[src/rtl/psram_resp_sync.sv]
// Pad-side input synchroniser for the PSRAM responder.
// All pad inputs share one 2-flop path so they stay aligned.
module psram_resp_sync (
  input  logic       clk_i,
  input  logic       rst_n_i,
  input  logic       sck_i,
  input  logic       ce_i,
  input  logic       dqs_i,
  input  logic [7:0] io_i,
  output logic       sck_edge_o,
  output logic       ce_fall_o,
  output logic       ce_rise_o,
  output logic       ce_o,
  output logic       dqs_o,
  output logic [7:0] io_o
);

  localparam logic [10:0] RST_V = {1'b0, 1'b1, 1'b0, 8'h00};

  logic [10:0] r_s1;
  logic [10:0] r_s2;
  logic        r_sck_d;
  logic        r_ce_d;

  // two-stage sync plus delayed copies for edge detection
  always_ff @(posedge clk_i or negedge rst_n_i) begin
    if (!rst_n_i) begin
      r_s1    <= RST_V;
      r_s2    <= RST_V;
      r_sck_d <= 1'b0;
      r_ce_d  <= 1'b1;
    end else begin
      r_s1    <= {sck_i, ce_i, dqs_i, io_i};
      r_s2    <= r_s1;
      r_sck_d <= r_s2[10];
      r_ce_d  <= r_s2[9];
    end
  end

  assign sck_edge_o = r_s2[10] ^ r_sck_d;
  assign ce_fall_o  = r_ce_d & ~r_s2[9];
  assign ce_rise_o  = ~r_ce_d & r_s2[9];
  assign ce_o       = r_s2[9];
  assign dqs_o      = r_s2[8];
  assign io_o       = r_s2[7:0];

endmodule

[config.mk]
export PLATFORM = ihp-sg13g2
export DESIGN_NAME = psram_resp_sync
export DESIGN_NICKNAME = d
export VERILOG_FILES = /design/src/rtl/psram_resp_sync.sv
export SDC_FILE = /design/constraint.sdc
export NUM_CORES = 1
export LEC_CHECK = 0
export ABC_AREA = 0
export BUFFER_PORTS_ARGS = -buffer_cell sg13g2_buf_2
export CAP_MARGIN = 20
export CORE_AREA = 20 20 83 86
export DETAILED_ROUTE_END_ITERATION = 10
export DIE_AREA = 0 0 103 106
export SKIP_CTS_REPAIR_TIMING = 1
export SYNTH_ARGS = -nofsm -noshare
export SYNTH_HDL_FRONTEND = slang
export SYNTH_SLANG_ARGS = --single-unit
[constraint.sdc]
create_clock -name clk_i -period 0.8 [get_ports clk_i]
set_input_delay 0.16 -clock clk_i [delete_from_list [all_inputs] [get_ports clk_i]]
set_output_delay 0.16 -clock clk_i [all_outputs]
set_load 0.005 [all_outputs]
==> results.py <==
metrics = {
    "layout": {
        "fill_cells": 234,
        "num-nets-final": 77,
        "stdcell_count": 62,
        "drive_above_1_share_pct": 58.1,
        "multi_input_area_um2": 39.9,
        "syn2layout_area_growth_pct": 18.9,
        "n_antenna_cell": 0,
        "ff_latch_area_um2": 1180,
    },
    "placement": {
        "hpwl_um": 1300,
        "gp_congestion": 0.490,
        "portBuffers": 25,
        "placed_cells": 57,
    },
    "drt": {
        "drcViolationCount": 0,
        "dr_wl_metal4_um": 0,
        "routedWlPerCell_um": 26.3,
        "metal2Wirelength_um": 940,
        "drt_first_pass_iters": 2,
        "routed_via_density": 4.74,
        "drt_iter0_drc": 9,
        "antenna_left": 0,
        "wl_um": 1630,
        "num_vias": 294,
        "metal3WireLength_um": 691,
    },
    "power": {
        "peakVddDrop_mv": 7.53,
        "p_switching_w": 0.000243,
        "p_leak_nw": 148,
        "switching_share_pct": 11.9,
        "clkPwrFrac_pct": 16.2,
        "fin_total_pwr_w": 0.00204,
        "p_seq_share_pct": 80.4,
        "p_comb_share_pct": 3.4,
        "p_per_area_nw_per_um2": 1340,
        "p_int_w": 0.00180,
    },
    "run": {
        "drv_cap": 0,
    },
    "sta": {
        "hold-worst-slack_ns": 0.0542,
        "worst_pin_slew_ns": 0.169,
        "layout_min_cycle_time_ns": 0.739,
        "setup_viol": 0,
        "tns_ns": 0,
        "relSlewSlack_pct": 93.2,
        "fanout_violations": 0,
        "slew_violations": 0,
        "fmax_mhz": 1350,
        "finalHoldViolCount": 0,
        "rsz0062_at_grt": "false",
        "fin_skew_ns": 0.00350,
        "timing.final.crit_share_pct": 92.4,
    },
    "logic_synthesis": {
        "synth.distinct_cells": 5,
        "synth_flop_cell": "dfrbpq_1",
        "synth_commonest_cells": "dfrbpq_1, buf_1, inv_1, nor2b_2, xor2_1",
        "netlist.area_leader.share_pct": 91.5,
        "yosysMostFrequentCell": "dfrbpq_1",
        "seq_area_frac_synth_pct": 91.5,
        "synthCells": 37,
        "ys_ff_latch": 24,
        "synth_area_leaders": "dfrbpq_1, buf_1, nor2b_2",
        "syn_avg_cell_area_um2": 34.7,
        "ys_warn_count": 1,
        "syn_nets": 50,
        "synth_top_area_cell": "dfrbpq_1",
        "synth.cell_area_um2": 1280,
    },
    "clocking": {
        "clk_path_buf_depth": 2,
        "cts_made_buffers": 5,
        "cts-root-buf": "buf_2",
        "cts_tree": "built",
        "cts_max_level": 2,
        "clk_pin_slew_worst_paths_ns": 0.06,
        "clkLatencyLatePin_ns": 0.19,
        "clkSinkCount": 24,
    },
    "critical_path": {
        "cp.arrival_ns": 0.58,
        "critPathRequiredTime_ns": 0.64,
        "critical-path-max-stage-delay_ns": 0.21,
        "cp-start-kind": "register",
        "endpoint_kind": "output pin",
        "path_max_fanout": 4,
        "cpLargestDelayFamily": "flip-flops",
        "crit_slowest_cell": "dfrbpq_2",
        "path_buf_inv": 1,
        "critPathKind": "register to output pin",
        "crit_chain": "nor2b_2 > buf_2",
    },
    "global_route": {
        "grt_max_degree": 8,
        "first_global_vias": 332,
        "antenna_found_initial": 0,
        "grt_usage_pct": 2.41,
        "grt_pass1_wl_um": 2380,
        "grt.overflow.total": 0,
    },
    "min_path": {
        "hold_class": "input port to register",
    },
    "die": {
        "chipWidth_um": 103,
        "dieArea_um2": 10900,
        "io_pins": 26,
        "start_util_pct": 34.0,
        "coreArea_um2": 3770,
        "die_h_um": 106,
        "tap_cells": 0,
        "rows": 16,
    },
    "outcome": {
        "outcome": "finished clean",
    },
}
## area by class of cell
class | instances | share of cell area, %
clock buffers | 5 | 2.97
inverters | 2 | 0.713
flip-flops and latches | 24 | 77.2
multi-input cells | 3 | 2.61
repair buffers | 28 | 16.5
## state kept, by name (all words and copies together), names as in the netlist
name	count
r_s1	11
r_s2	11
r_ce_d	1
r_sck_d	1
## kinds of logic after synthesis
| logic type | after synthesis | synth area share [%] |
|---|---|---|
| flip-flops | 24 | 91.5 |
| buffers and inverters | 10 | 5.37 |
| XOR/XNOR | 1 | 1.13 |
| AND/OR/NAND/NOR | 2 | 1.98 |
## placed cells by master (no fill, tap or decap)
master / Yosys / layout
buf_1: 8 / 1
buf_2: 0 / 32
dfrbpq_1: 24 / 22
dfrbpq_2: 0 / 2
inv_1: 2 / 2
nor2b_2: 2 / 2
xor2_1: 1 / 1
## through the flow
step,cell area (µm²),utilization (%),setup slack [ns]
floorplan,1280,-,0.346
global placement,1480,39.2,0.199
detailed placement,1480,39.2,0.183
CTS,1520,40.4,0.0152
global route,1530,40.5,0.00670
finish,1530,40.5,0.0609
## power groups by stage
stage	Clock (W)	Combinational, W	Sequential [W]
after floorplan	0	0.0000175	0.00166
after global placement	0	0.0000719	0.00166
after detailed placement	0	0.0000732	0.00166
after CTS	0.000348	0.0000733	0.00164
after global routing	0.000382	0.0000781	0.00164
final	0.000330	0.0000692	0.00164
## final timing paths
kind | startpoint | to | slack [ns] | depth (start not counted)
hold / removal | io_i[6] | r_s1[6]$_DFF_PN0_ | 0.05 | 1
setup reg to reg | r_s2[9]$_DFF_PN1_ | r_ce_d$_DFF_PN1_ | 0.47 | 0
min in group asynchronous | rst_n_i | r_s1[1]$_DFF_PN0_ | 0.18 | 1
hold reg to reg | r_s1[9]$_DFF_PN1_ | r_s2[9]$_DFF_PN1_ | 0.20 | 0
max in group asynchronous | rst_n_i | r_s2[5]$_DFF_PN0_ | 0.39 | 2
setup / recovery | r_s2[9]$_DFF_PN1_ | ce_fall_o | 0.06 | 2
## routing by layer
metal	up-vias	track usage [%]	part of all wire (%)
Metal5	-	0	0
Metal4	0	0	0
Metal2	118	6.67	58
Metal1	176	-	-
Metal3	0	3.46	42
No activity file was read; power rests on OpenSTA's default activity.
